File: src/rtl/spi_burst_regfile.sv
// SPI burst register file: a header word (RNW + address) followed by a burst
// of data words with optional pointer auto-increment. Holds NUM_RW
// read/write config registers and serves NUM_RO read-only status words.
//
// state | meaning
// IDLE  | chip select high, waiting for a frame
// HDR   | shifting in the RNW + address header
// WDATA | collecting write data words
// RDATA | shifting read words out on serial_out, gapless across words
// HOLD  | frame rejected, ignore serial_in until chip select rises
module spi_burst_regfile #(
  parameter int DATA_W   = 8,
  parameter int ADDR_W   = 7,
  parameter int NUM_RW   = 8,
  parameter int RW_BASE  = 1,
  parameter int NUM_RO   = 2,
  parameter int RO_BASE  = 60,
  parameter logic [NUM_RW*DATA_W-1:0] RST_VAL = '0,
  parameter int AUTO_INC = 1
) (
  input  logic                       sclk,
  input  logic                       rstn,
  input  logic                       i_csn,
  input  logic                       i_serial_in,
  output logic                       o_serial_out,
  input  logic [NUM_RO*DATA_W-1:0]   i_status_in,
  output logic [NUM_RW*DATA_W-1:0]   o_cfg_out,
  output logic [NUM_RW-1:0]          o_wr_stb,
  output logic                       o_frame_err,
  output logic                       o_busy
);

  localparam int HDR_W    = ADDR_W + 1;
  localparam int CNT_MAX  = (HDR_W > DATA_W) ? HDR_W : DATA_W;
  localparam int CNT_W    = $clog2(CNT_MAX);
  localparam int ADDR_MAX = 2**ADDR_W - 1;
  localparam int RW_LAST  = RW_BASE + NUM_RW - 1;
  localparam int RO_LAST  = RO_BASE + NUM_RO - 1;

  localparam logic [ADDR_W:0] RW_LO  = (ADDR_W+1)'(RW_BASE);
  localparam logic [ADDR_W:0] RW_END = (ADDR_W+1)'(RW_BASE + NUM_RW);
  localparam logic [ADDR_W:0] RO_LO  = (ADDR_W+1)'(RO_BASE);
  localparam logic [ADDR_W:0] RO_END = (ADDR_W+1)'(RO_BASE + NUM_RO);

  // Reject address maps that overflow the address space or overlap
  if (RW_LAST > ADDR_MAX || RO_LAST > ADDR_MAX) begin : g_range_err
    $error("spi_burst_regfile: register range exceeds address space");
  end
  if (!(RW_LAST < RO_BASE || RO_LAST < RW_BASE)) begin : g_overlap_err
    $error("spi_burst_regfile: RW and RO ranges overlap");
  end

  typedef enum logic [2:0] {IDLE, HDR, WDATA, RDATA, HOLD} state_t;

  state_t                    r_state;
  logic [CNT_W-1:0]          r_cnt;
  logic [ADDR_W-1:0]         r_ptr;
  logic [HDR_W-2:0]          r_hdr;
  logic [DATA_W-1:0]         r_shift;
  logic [NUM_RW*DATA_W-1:0]  r_cfg;
  logic [NUM_RW-1:0]         r_wr_stb;
  logic                      r_serial_out;
  logic                      r_frame_err;
  logic                      r_busy;

  logic [HDR_W-1:0]          w_hdr;
  logic                      w_hdr_rnw;
  logic [ADDR_W-1:0]         w_hdr_addr;
  logic                      w_hdr_last;
  logic                      w_word_last;
  logic [ADDR_W-1:0]         w_ptr_inc;
  logic [ADDR_W-1:0]         w_rd_addr;
  logic                      w_rd_is_rw;
  logic                      w_rd_is_ro;
  logic [ADDR_W-1:0]         w_rd_rw_off;
  logic [ADDR_W-1:0]         w_rd_ro_off;
  logic [DATA_W-1:0]         w_rd_word;
  logic                      w_wr_is_rw;
  logic [ADDR_W-1:0]         w_wr_off;
  logic [DATA_W-1:0]         w_wr_word;

  assign w_hdr       = {r_hdr, i_serial_in};
  assign w_hdr_rnw   = w_hdr[HDR_W-1];
  assign w_hdr_addr  = w_hdr[ADDR_W-1:0];
  assign w_hdr_last  = (r_cnt == CNT_W'(HDR_W-1));
  assign w_word_last = (r_cnt == CNT_W'(DATA_W-1));
  assign w_ptr_inc   = r_ptr + ADDR_W'(AUTO_INC);
  assign w_wr_word   = {r_shift[DATA_W-2:0], i_serial_in};

  // In HDR the read address is the one being decoded; otherwise it is the next burst word
  assign w_rd_addr   = (r_state == HDR) ? w_hdr_addr : w_ptr_inc;
  assign w_rd_is_rw  = ({1'b0, w_rd_addr} >= RW_LO) && ({1'b0, w_rd_addr} < RW_END);
  assign w_rd_is_ro  = ({1'b0, w_rd_addr} >= RO_LO) && ({1'b0, w_rd_addr} < RO_END);
  assign w_rd_rw_off = w_rd_addr - ADDR_W'(RW_BASE);
  assign w_rd_ro_off = w_rd_addr - ADDR_W'(RO_BASE);

  assign w_wr_is_rw  = ({1'b0, r_ptr} >= RW_LO) && ({1'b0, r_ptr} < RW_END);
  assign w_wr_off    = r_ptr - ADDR_W'(RW_BASE);

  // Read word mux; invalid addresses yield zeros
  always_comb begin
    w_rd_word = '0;
    for (int i = 0; i < NUM_RW; i++) begin
      if (w_rd_is_rw && (w_rd_rw_off == ADDR_W'(i))) w_rd_word = r_cfg[i*DATA_W +: DATA_W];
    end
    for (int i = 0; i < NUM_RO; i++) begin
      if (w_rd_is_ro && (w_rd_ro_off == ADDR_W'(i))) w_rd_word = i_status_in[i*DATA_W +: DATA_W];
    end
  end

  // Frame FSM with registered outputs, register writes and write strobes
  always_ff @(posedge sclk or negedge rstn) begin
    if (!rstn) begin
      r_state      <= IDLE;
      r_cnt        <= '0;
      r_ptr        <= '0;
      r_hdr        <= '0;
      r_shift      <= '0;
      r_cfg        <= RST_VAL;
      r_wr_stb     <= '0;
      r_serial_out <= 1'b0;
      r_frame_err  <= 1'b0;
      r_busy       <= 1'b0;
    end else begin
      r_wr_stb <= '0;
      if (i_csn) begin
        r_state      <= IDLE;
        r_cnt        <= '0;
        r_ptr        <= '0;
        r_serial_out <= 1'b0;
        r_busy       <= 1'b0;
      end else begin
        case (r_state)
          IDLE: begin
            r_state     <= HDR;
            r_busy      <= 1'b1;
            r_cnt       <= CNT_W'(1);
            r_hdr       <= (HDR_W-1)'(i_serial_in);
            r_frame_err <= 1'b0;
          end
          HDR: begin
            r_hdr <= w_hdr[HDR_W-2:0];
            r_cnt <= r_cnt + CNT_W'(1);
            if (w_hdr_last) begin
              r_cnt <= '0;
              r_ptr <= w_hdr_addr;
              if (w_hdr_rnw && (w_rd_is_rw || w_rd_is_ro)) begin
                r_state      <= RDATA;
                r_serial_out <= w_rd_word[DATA_W-1];
                r_shift      <= {w_rd_word[DATA_W-2:0], 1'b0};
              end else if (!w_hdr_rnw && w_rd_is_rw) begin
                r_state <= WDATA;
              end else begin
                r_state     <= HOLD;
                r_frame_err <= 1'b1;
              end
            end
          end
          WDATA: begin
            r_shift <= w_wr_word;
            r_cnt   <= r_cnt + CNT_W'(1);
            if (w_word_last) begin
              r_cnt <= '0;
              r_ptr <= w_ptr_inc;
              if (w_wr_is_rw) begin
                for (int i = 0; i < NUM_RW; i++) begin
                  if (w_wr_off == ADDR_W'(i)) begin
                    r_cfg[i*DATA_W +: DATA_W] <= w_wr_word;
                    r_wr_stb[i]               <= 1'b1;
                  end
                end
              end else begin
                r_state     <= HOLD;
                r_frame_err <= 1'b1;
              end
            end
          end
          RDATA: begin
            if (w_word_last) begin
              // Load the next word on the same edge so bursts have no gap
              r_cnt        <= '0;
              r_ptr        <= w_ptr_inc;
              r_serial_out <= w_rd_word[DATA_W-1];
              r_shift      <= {w_rd_word[DATA_W-2:0], 1'b0};
              if (!(w_rd_is_rw || w_rd_is_ro)) r_frame_err <= 1'b1;
            end else begin
              r_cnt        <= r_cnt + CNT_W'(1);
              r_serial_out <= r_shift[DATA_W-1];
              r_shift      <= {r_shift[DATA_W-2:0], 1'b0};
            end
          end
          HOLD: begin
            r_serial_out <= 1'b0;
          end
          default: begin
            r_state <= IDLE;
          end
        endcase
      end
    end
  end

  assign o_serial_out = r_serial_out;
  assign o_cfg_out    = r_cfg;
  assign o_wr_stb     = r_wr_stb;
  assign o_frame_err  = r_frame_err;
  assign o_busy       = r_busy;

endmodule

File: config.mk
export PLATFORM = asap7
export DESIGN_NAME = spi_burst_regfile
export DESIGN_NICKNAME = d
export VERILOG_FILES = /design/src/rtl/spi_burst_regfile.sv
export SDC_FILE = /design/constraint.sdc
export NUM_CORES = 1
export LEC_CHECK = 0
export ABC_CLOCK_PERIOD_IN_PS = 1880
export BUFFER_PORTS_ARGS = -buffer_cell BUFx4_ASAP7_75t_R
export CAP_MARGIN = 30
export CORE_MARGIN = 1.2
export CORE_UTILIZATION = 41
export CORNER = WC
export CTS_BUF_LIST = BUFx4_ASAP7_75t_R
export DETAILED_ROUTE_END_ITERATION = 12
export GPL_TIMING_DRIVEN = 1
export PLACE_DENSITY = 0.62
export RECOVER_POWER = 50
export SLEW_MARGIN = 0
export SYNTH_ARGS = -nofsm -noshare
export SYNTH_HDL_FRONTEND = slang
export SYNTH_SLANG_ARGS = --single-unit
File: constraint.sdc
# times in ps, capacitances in fF
create_clock -name sclk -period 1880 [get_ports sclk]
set_input_delay 282 -clock sclk [delete_from_list [all_inputs] [get_ports sclk]]
set_output_delay 282 -clock sclk [all_outputs]
set_load 2 [all_outputs]
==> flow_summary.toml, run 1 <==
[status]
status = "complete, but fails checks"
failed_checks = "max-slew violations"

[clocking]
cts_tree = "built"
hold_buffers = 0
cts.sinks = 103
ctsResizeCount = 0
clk_latency_ps = 99
cts_htree_levels = 3
cts_max_path_buffers = 2
numCtsBuffers = 9
cts_root_buf = "BUFx4"
clk_pin_slew_ps = 40
cts_setup_buffers = 0

[global_routing]
grt_max_degree = 56
use_m4_pct = 2.14
grt_util_m2_pct = 21.5
grt_pass1_wl_microns = 3390
grt.total_usage_pct = 9.07
grt_busiest_layer = "M2"
grt_pass1_vias = 5993
gr-total-overflow = 0
use_m3_pct = 18.1

[synthesis]
yosysSeqAreaShare_pct = 43.7
syn_avg_cell_area_sq_um = 0.139
synthDistinctLibCells = 44
synth.area.top_cells = "DFFASRHQNx1, OA21x2, NAND2x1"
syn_inst = 642
synthFlopType = "DFFASRHQNx1"
ys_seq_elements = 103
synth_top_area_cell = "DFFASRHQNx1"
synth.top_cell.area_share_pct = 43.7
yosys_warnings = 1
async_flop_share_pct = 100
netlist_area_sq_um = 89.3

[route]
wl_microns = 2250
via_per_inst = 7.48
via_count = 6761
route.detailed.drc = 0
detail_route.wl_per_cell_microns = 2.49
antenna_left = 0
first_pass_iters = 4
drtIter0Drc = 179

[critical_path]
slowest_stage = "DFFASRHQNx1"
crit_path_frequent_cell = "OA211x2"
critPathKind = "flip-flop to flip-flop"
cp-end-kind = "flip-flop"
cp_max_fo = 15
worstPathRequired_ps = 1948
crit_chain = "INVx1 -> NAND2x1 -> OAI21x1 -> OR5x1 -> OA222x2 -> OA211x2 -> OA211x2 -> OAI22x1"
crit_path_start_kind = "flip-flop"
max_stage_delay_ps = 176
crit_arrival_ps = 839

[timing]
slew_headroom_pct = -19.7
rsz0062_at_grt = "no"
tightest_slew_ps = 383
tns_ps = 0
final.period_utilization_pct = 41.1
worst_clock_skew_ps = 7.36
setup_viol = 0
hold_violations = 0
slew_viol_final = 106
min_period_ps = 772
max_freq_mhz = 1300

[floorplanning]
start_util_pct = 41.7
fp.coreArea_sq_um = 214
rows = 54
die_h_microns = 17.2
dieArea_sq_um = 294
die_w_microns = 17.2
io_pins = 95

[run]
maxCapViolCount = 0

[cells_and_area]
synthToLayoutAreaGrowth_pct = 15.6
antenna_cells = 0
drive_gt1_share_pct = 31.2
nNetsFinal = 812
num-fill-cells = 1133
fin_cells = 904

[place]
hpwl_microns = 1720
place.gp.congestion = 0.586
place_inst = 889
io_buffer_count = 94

[power]
p_per_area_nw_per_um2 = 1250
max-vdd-ir-drop_v = 0.000434
leakage_uw = 1.13

[min_path]
hold_class = "flip-flop to flip-flop"
## synthesized netlist by cell type (12+ instances only)
| cell | count |
|---|---|
| AND2x2 | 18 |
| AND3x1 | 17 |
| AND4x1 | 15 |
| AO21x1 | 19 |
| AO32x1 | 13 |
| BUFx2 | 41 |
| BUFx3 | 12 |
| DFFASRHQNx1 | 103 |
| INVx1 | 95 |
| NAND2x1 | 77 |
| NOR2x1 | 16 |
| OA21x2 | 76 |
| OAI21x1 | 16 |
| OAI22x1 | 14 |
| OR3x1 | 14 |
| OR4x1 | 12 |
## sequential cells by signal (all words and copies together), names as in the netlist
signal	cells
r_hdr	7
o_wr_stb	8
o_serial_out	1
r_state	3
o_cfg_out	64
o_busy	1
r_ptr	7
o_frame_err	1
r_cnt	3
r_shift	8
## through the flow
step                setup slack, ps  util, %  hold slack [ps]  power, uW  area [sq um]
floorplan                      1177        -             89.2       98.6          93.8
global placement               1102     47.5             97.3        104           102
detailed placement             1093     47.5             97.3        105           102
CTS                            1115     48.2             91.9        129           103
global route                   1088     48.2             92.5        134           103
finish                         1108     48.2             91.9        129           103
## power breakdown
| part | leakage (uW) | internal [uW] | switching [uW] |
|---|---|---|---|
| Combinational | 0.888 | 21.5 | 29.0 |
| Clock | 0.0224 | 8.92 | 16.1 |
| Sequential | 0.220 | 41.2 | 11.2 |
| Total | 1.13 | 71.7 | 56.3 |
## layout make-up
type | instances | area [sq um] | area share, %
Timing Repair Buffer | 95 | 9.64 | 9.34
Clock buffer | 11 | 1.12 | 1.09
Sequential cell | 103 | 39.0 | 37.8
Clock inverter | 4 | 0.292 | 0.283
Tap cell | 108 | 3.15 | 3.05
Tie cell | 103 | 4.51 | 4.37
Multi-Input combinational cell | 383 | 41.2 | 39.9
Inverter | 97 | 4.27 | 4.14
## critical path: cells and delay by family, from the launching register on
| kind | cells | cell delay (ps) |
|---|---|---|
| compound gates | 5 | 239 |
| flops | 1 | 176 |
| buf+inv | 1 | 107 |
| simple gates | 2 | 219 |
## layer usage
| layer | share of wire, % | routed length, microns | up-vias |
|---|---|---|---|
| M7 | 0 | 0 | - |
| M6 | 0 | 0 | 0 |
| M5 | 2.6 | 58 | 2 |
| M4 | 11 | 238 | 70 |
| M3 | 49 | 1090 | 508 |
| M2 | 38 | 860 | 3809 |
| M1 | - | - | 2372 |
## final timing paths
| kind | startpoint | end | slack, ps | cells past startpoint |
|---|---|---|---|---|
| setup / recovery | r_state[0]$_DFFE_PN0P_ | o_serial_out$_DFFE_PN0P_ | 1108 | 8 |
| max in group asynchronous | rstn | o_cfg_out[31]$_DFFE_PN0P_ | 1311 | 2 |
| min in group asynchronous | rstn | r_cnt[2]$_DFFE_PN0P_ | 265 | 1 |
| setup reg to reg | r_state[0]$_DFFE_PN0P_ | o_serial_out$_DFFE_PN0P_ | 1108 | 8 |
| hold reg to reg | r_hdr[3]$_DFFE_PN0P_ | r_hdr[4]$_DFFE_PN0P_ | 92 | 1 |
| hold / removal | r_hdr[3]$_DFFE_PN0P_ | r_hdr[4]$_DFFE_PN0P_ | 92 | 1 |
## layout by cell type, fill, tap and decap left out, types with 7 or more instances in the layout
cell and n:
BUFx4 104, TIEHIx1 103, AND2x2 18, OA21x2 76, OAI21x1 16, NOR2x1 16, AND3x1 17, INVx1 95
AND4x1 15, AO32x1 13, NAND2x1 77, AO21x1 19, OR4x1 12, OR3x1 14, AO221x1 7, OAI22x1 14
DFFASRHQNx1 103, OR2x2 8
## logic make-up after synthesis
group	share of synthesized area (%)
and+or+nand+nor	21.2
xor gates and xnor gates	0.914
DFF	43.7
buffers and inverters	10.1
other	0.0490
AOI/OAI and AO/OA	24.0
(Power assumes the default switching activity.)
==> run 2, diff against run 1 <==
--- a/config.mk
+++ b/config.mk
@@ -5,7 +5,7 @@
 export SDC_FILE = /design/constraint.sdc
 export NUM_CORES = 1
 export LEC_CHECK = 0
-export ABC_CLOCK_PERIOD_IN_PS = 1880
+export ABC_CLOCK_PERIOD_IN_PS = 750
 export BUFFER_PORTS_ARGS = -buffer_cell BUFx4_ASAP7_75t_R
 export CAP_MARGIN = 30
 export CORE_MARGIN = 1.2
==> constraint.sdc (replaced) <==
# times in ps, capacitances in fF
create_clock -name sclk -period 750 [get_ports sclk]
set_input_delay 112.5 -clock sclk [delete_from_list [all_inputs] [get_ports sclk]]
set_output_delay 112.5 -clock sclk [all_outputs]
set_load 2 [all_outputs]
==> run 2 against run 1 <==
  * The flow still finishes with violations (max-slew violations)
  * Die area unchanged
  * Via count rose by 1.5%
  * Clock-buffer cell count decreased by 1
  * Register-to-register slack got worse by 1000 ps
  * Largest cell class unchanged
  * Fmax increased by 14%
  * Wire length grew 0.27%
  * Power rose to 2.6 times the previous value
  * Final cell count is 1.4% higher
==> flow_summary.toml, run 2 (synthesis gave the netlist of run 1 again) <==
[power]
max-vdd-ir-drop_v = 0.00120
switching_share_pct = 45.0
switching_power_uw = 148
leakage_uw = 1.15
p_per_area_nw_per_um2 = 3160
seqPwrFrac_pct = 39.0
totalPowerFinal_uw = 330
pwr-share-comb_pct = 40.5
clock_power_share_pct = 20.5
intPower_uw = 180

[critical_path]
r2r_slack_ps = 73
crit_chain = "AND2x2 -> NAND2x1 -> OA33x2 -> OR4x2 -> NOR2x1 -> AO221x1 -> OR4x1 -> AO32x1"
r2r_cells = 8
slowest_stage = "DFFASRHQNx1"
max_stage_delay_ps = 134
crit_path_start_kind = "flip-flop"
cp_max_fo = 11
worstPathRequired_ps = 822
crit_arrival_ps = 750
cp-end-kind = "flip-flop"
critPathKind = "flip-flop to flip-flop"
r2r_end = "r_shift[7]$_DFFE_PN0P_"
r2r-start = "r_state[1]$_DFFE_PN0P_"

[floorplanning]
start_util_pct = 41.7
dieArea_sq_um = 294
rows = 54
die_w_microns = 17.2
fp.coreArea_sq_um = 214
die_h_microns = 17.2
io_pins = 95

[timing]
tns_ps = 0
setup_viol = 0
rsz0062_at_grt = "no"
slew_headroom_pct = -79.7
min_period_ps = 677
max_freq_mhz = 1480
final.period_utilization_pct = 90.3
slew_viol_final = 80
worst_clock_skew_ps = 8.94
tightest_slew_ps = 575
hold_violations = 0

[status]
failed_checks = "max-slew violations"
status = "complete, but fails checks"

[clocking]
cts_tree = "built"
cts_root_buf = "BUFx4"
cts.sinks = 103
clk_latency_ps = 102
numCtsBuffers = 9
cts_setup_buffers = 0
cts_max_path_buffers = 2
ctsResizeCount = 0
clk_pin_slew_ps = 46
cts_htree_levels = 3
hold_buffers = 0

[run]
maxCapViolCount = 0

[route]
route.detailed.drc = 0
drtIter0Drc = 232
wl_microns = 2260
detail_route.wl_per_cell_microns = 2.46
via_per_inst = 7.49
first_pass_iters = 4
antenna_left = 0
via_count = 6865

[cells_and_area]
num-fill-cells = 1108
seq_area_sq_um = 39.0
largest_reg_flops = 64
multi_input_area_sq_um = 41.1
layout_common_cells = "BUFx4, DFFASRHQNx1, TIEHIx1, INVx1, NAND2x1"
nNetsFinal = 824
drive_gt1_share_pct = 32.3
antenna_cells = 0
synthToLayoutAreaGrowth_pct = 16.9

[global_routing]
grt_pass1_wl_microns = 3410
grt_pass1_vias = 5881
grt_max_degree = 80
gr-total-overflow = 0
grt.total_usage_pct = 9.15

[place]
io_buffer_count = 94
hpwl_microns = 1690
place.gp.congestion = 0.627

[min_path]
hold_class = "input pin to asynchronous set/reset pin"
## run 2: how the worst max path moves through the flow
stage	from	to	slack, ps	cells past startpoint
after global routing	r_state[1]$_DFFE_PN0P_	r_shift[1]$_DFFE_PN0P_	63	8
after CTS	r_ptr[3]$_DFFE_PN0P_	r_shift[1]$_DFFE_PN0P_	96	8
after detailed placement	r_ptr[3]$_DFFE_PN0P_	r_shift[1]$_DFFE_PN0P_	101	8
after global placement	r_ptr[1]$_DFFE_PN0P_	o_cfg_out[48]$_DFFE_PN0P_	113	9
final	r_state[1]$_DFFE_PN0P_	r_shift[7]$_DFFE_PN0P_	73	8
after floorplan	r_state[0]$_DFFE_PN0P_	r_shift[1]$_DFFE_PN0P_	134	10
## run 2: power by group through the flow
stage,combinational (uW),clock (uW),sequential [uW]
CTS,133,68.6,128
global route,139,72.5,130
detailed placement,132,0,131
finish,133,67.5,129
global placement,132,0,131
floorplan,133,0,113
## run 2: area by class of cell
cell class | instances | area share, %
Clock buffer | 10 | 0.978
Clock inverter | 6 | 0.712
Inverter | 97 | 4.09
Multi-Input combinational cell | 383 | 39.4
Sequential cell | 103 | 37.4
Tap cell | 108 | 3.02
Tie cell | 103 | 4.32
Timing Repair Buffer | 107 | 10.1
## run 2: per-layer routing
metal	track usage [%]	routed length (microns)	up-vias
M4	2.29	222	71
M5	2.66	70	4
M3	17.2	1070	512
M2	22.7	891	3882
M6	0	1	0
M7	0	0	-
M1	-	-	2396
## run 2: metrics by stage
stage	std cells	worst slack, ps	instance area [sq um]	util [%]	hold slack, ps
6_report	917	72.7	104	48.7	33.8
5_1_grt	917	63.1	104	48.7	32.3
4_1_cts	917	96.3	104	48.8	17.9
3_5_place_dp	901	101	103	48.0	95.5
3_3_place_gp	901	113	103	48.0	94.7
2_1_floorplan	744	134	93.8	-	84.3
## run 2: worst max-delay path, delay by kind of cell, from the launching register on
family,cells,cell delay (ps)
flip-flops,1,134
AO/OA/AOI/OAI,3,185
AND/OR/NAND/NOR,5,327
==> run 3, diff against run 2 <==
--- a/config.mk
+++ b/config.mk
@@ -8,6 +8,7 @@
 export ABC_CLOCK_PERIOD_IN_PS = 750
 export BUFFER_PORTS_ARGS = -buffer_cell BUFx4_ASAP7_75t_R
 export CAP_MARGIN = 30
+export CORE_ASPECT_RATIO = 0.8
 export CORE_MARGIN = 1.2
 export CORE_UTILIZATION = 41
 export CORNER = WC
@@ -16,6 +17,7 @@
 export GPL_TIMING_DRIVEN = 1
 export PLACE_DENSITY = 0.62
 export RECOVER_POWER = 50
+export SETUP_SLACK_MARGIN = 2.0
 export SLEW_MARGIN = 0
 export SYNTH_ARGS = -nofsm -noshare
 export SYNTH_HDL_FRONTEND = slang
==> run 3 against run 2 <==
  * The run still ends with max-slew violations unresolved
  * Critical path depth is the same
  * Clock skew shrank 0.27 ps
  * Power shrank 0.48%
  * Sequential power is essentially flat
  * Sequential share of layout area grew 0.14 points
  * Register-to-register slack gained 8 ps
  * Flip-flop and latch count is the same
  * Clock-buffer cell count shrank 1
  * Critical path type unchanged
  * Critical endpoint is now r_shift[5]$_DFFE_PN0P_
  * Largest power group unchanged
==> flow_summary.toml, run 3 (synthesis gave the netlist of run 1 again) <==
[status]
status = "complete, but fails checks"
failed_checks = "max-slew violations"

[power]
totalPowerFinal_uw = 328
switching_share_pct = 45.2
intPower_uw = 179
pwr-share-comb_pct = 40.8
clock_power_share_pct = 20.1
seqPwrFrac_pct = 39.1
switching_power_uw = 148
p_per_area_nw_per_um2 = 3160
max-vdd-ir-drop_v = 0.00118
leakage_uw = 1.15

[clocking]
cts_setup_buffers = 0
numCtsBuffers = 9
clk_latency_ps = 102
cts_max_path_buffers = 2
hold_buffers = 0
cts_htree_levels = 3
ctsResizeCount = 0
clk_pin_slew_ps = 45
cts.sinks = 103
cts_root_buf = "BUFx4"
cts_tree = "built"

[timing]
hold_violations = 0
setup_viol = 0
fin_ws_ps = 80.6
max_freq_mhz = 1490
worst_clock_skew_ps = 8.67
min_period_ps = 669
rsz0062_at_grt = "no"
slew_viol_final = 106
final.period_utilization_pct = 89.2
slew_headroom_pct = -23.0
tightest_slew_ps = 394
tns_ps = 0

[critical_path]
crit_chain = "AND2x2 -> NAND2x1 -> OA33x2 -> OR4x2 -> OR2x2 -> AO21x2 -> AO22x2 -> OAI22x1"
cp_max_fo = 14
critPathTopFamily = "simple AND/OR/NAND/NOR gates"
crit_arrival_ps = 737
slowest_stage = "DFFASRHQNx1"
critPathKind = "flip-flop to flip-flop"
r2r-start = "r_state[1]$_DFFE_PN0P_"
cp-end-kind = "flip-flop"
critPathBufInv = 0
max_stage_delay_ps = 134
crit_path_start_kind = "flip-flop"
critical_path.startpoint = "r_state[1]$_DFFE_PN0P_"
worstPathRequired_ps = 817

[floorplanning]
rows = 48
start_util_pct = 42.0
dieArea_sq_um = 295
die_w_microns = 18.9
io_pins = 95
die_h_microns = 15.6
fp.coreArea_sq_um = 213

[cells_and_area]
largest_reg_flops = 64
num-fill-cells = 1093
layout_common_cells = "DFFASRHQNx1, TIEHIx1, BUFx4, INVx1, NAND2x1"
fin_area_sq_um = 104
synthToLayoutAreaGrowth_pct = 16.4
antenna_cells = 0
finish.utilization_pct = 48.9
drive_gt1_share_pct = 32.3
nNetsFinal = 824

[route]
antenna_left = 0
detail_route.wl_per_cell_microns = 2.56
wl_m4_microns = 301
wl_m2_microns = 929
wl_m3_microns = 1030
via_count = 6856
first_pass_iters = 4
top_layer_used = "M6"
via_per_inst = 7.58
drtIter0Drc = 251
route.detailed.drc = 0
wl_microns = 2320

[global_routing]
grt.total_usage_pct = 9.35
grt_max_degree = 59
gr-total-overflow = 0
grt_pass1_wl_microns = 3470
grt_pass1_vias = 6100

[place]
place.gp.congestion = 0.594
hpwl_microns = 1790
io_buffer_count = 94
place_ws_ps = 105
post_dp_cell_area_sq_um = 102

[min_path]
hold_class = "input pin to flip-flop"
hold_start = "i_csn"

[run]
maxCapViolCount = 0
-- run 3: changes by cell type in the layout (fill, tap and decap cells not counted), sizes merged --
| cell | previous run | this run |
|---|---|---|
| INV | 102 | 103 |
| BUF | 117 | 116 |
-- run 3: through the flow --
| stage | hold slack, ps | instances |
|---|---|---|
| 6_report | 39.6 | 905 |
| 5_1_grt | 36.2 | 905 |
| 3_5_place_dp | 96.4 | 889 |
| 3_3_place_gp | 96.0 | 889 |
| 4_1_cts | 37.3 | 905 |
| 2_1_floorplan | 84.3 | 744 |
-- run 3: power by group through the flow --
stage               sequential (uW)  clock, uW  combinational, uW
floorplan                       113          0                133
global placement                131          0                132
detailed placement              131          0                133
CTS                             128       67.1                133
global route                    130       70.3                140
finish                          128       66.0                134
-- run 3: area by class of cell --
type                       count  area (sq um)  share of cell area [%]
multi-input combinational    383          41.1                    39.5
timing repair buffer         107          10.5                    10.1
sequential                   103          39.0                    37.5
clock inverter                 7         0.816                   0.785
inverter                      97          4.27                    4.11
tie                          103          4.51                    4.33
clock buffer                   9         0.919                   0.883
tap                           96          2.80                    2.69
-- run 3: path summary, 6_finish.rpt --
check                                             to  slack, ps  depth (start not counted)
min reg2reg                     r_hdr[4]$_DFFE_PN0P_         94                          1
max                           r_shift[5]$_DFFE_PN0P_         81                          8
min in group asynchronous   o_serial_out$_DFFE_PN0P_         97                          1
min                           r_state[2]$_DFFE_PN0P_         40                          2
max reg2reg                   r_shift[5]$_DFFE_PN0P_         81                          8
max in group asynchronous  o_cfg_out[61]$_DFFE_PN0P_        346                          2
-- run 3: layer usage --
metal / vias up / track usage (%)
M4: 69 / 3.03
M5: 2 / 1.89
M3: 571 / 17.2
M1: 2396 / -
M7: - / 0
M6: 0 / 0
M2: 3818 / 23.7
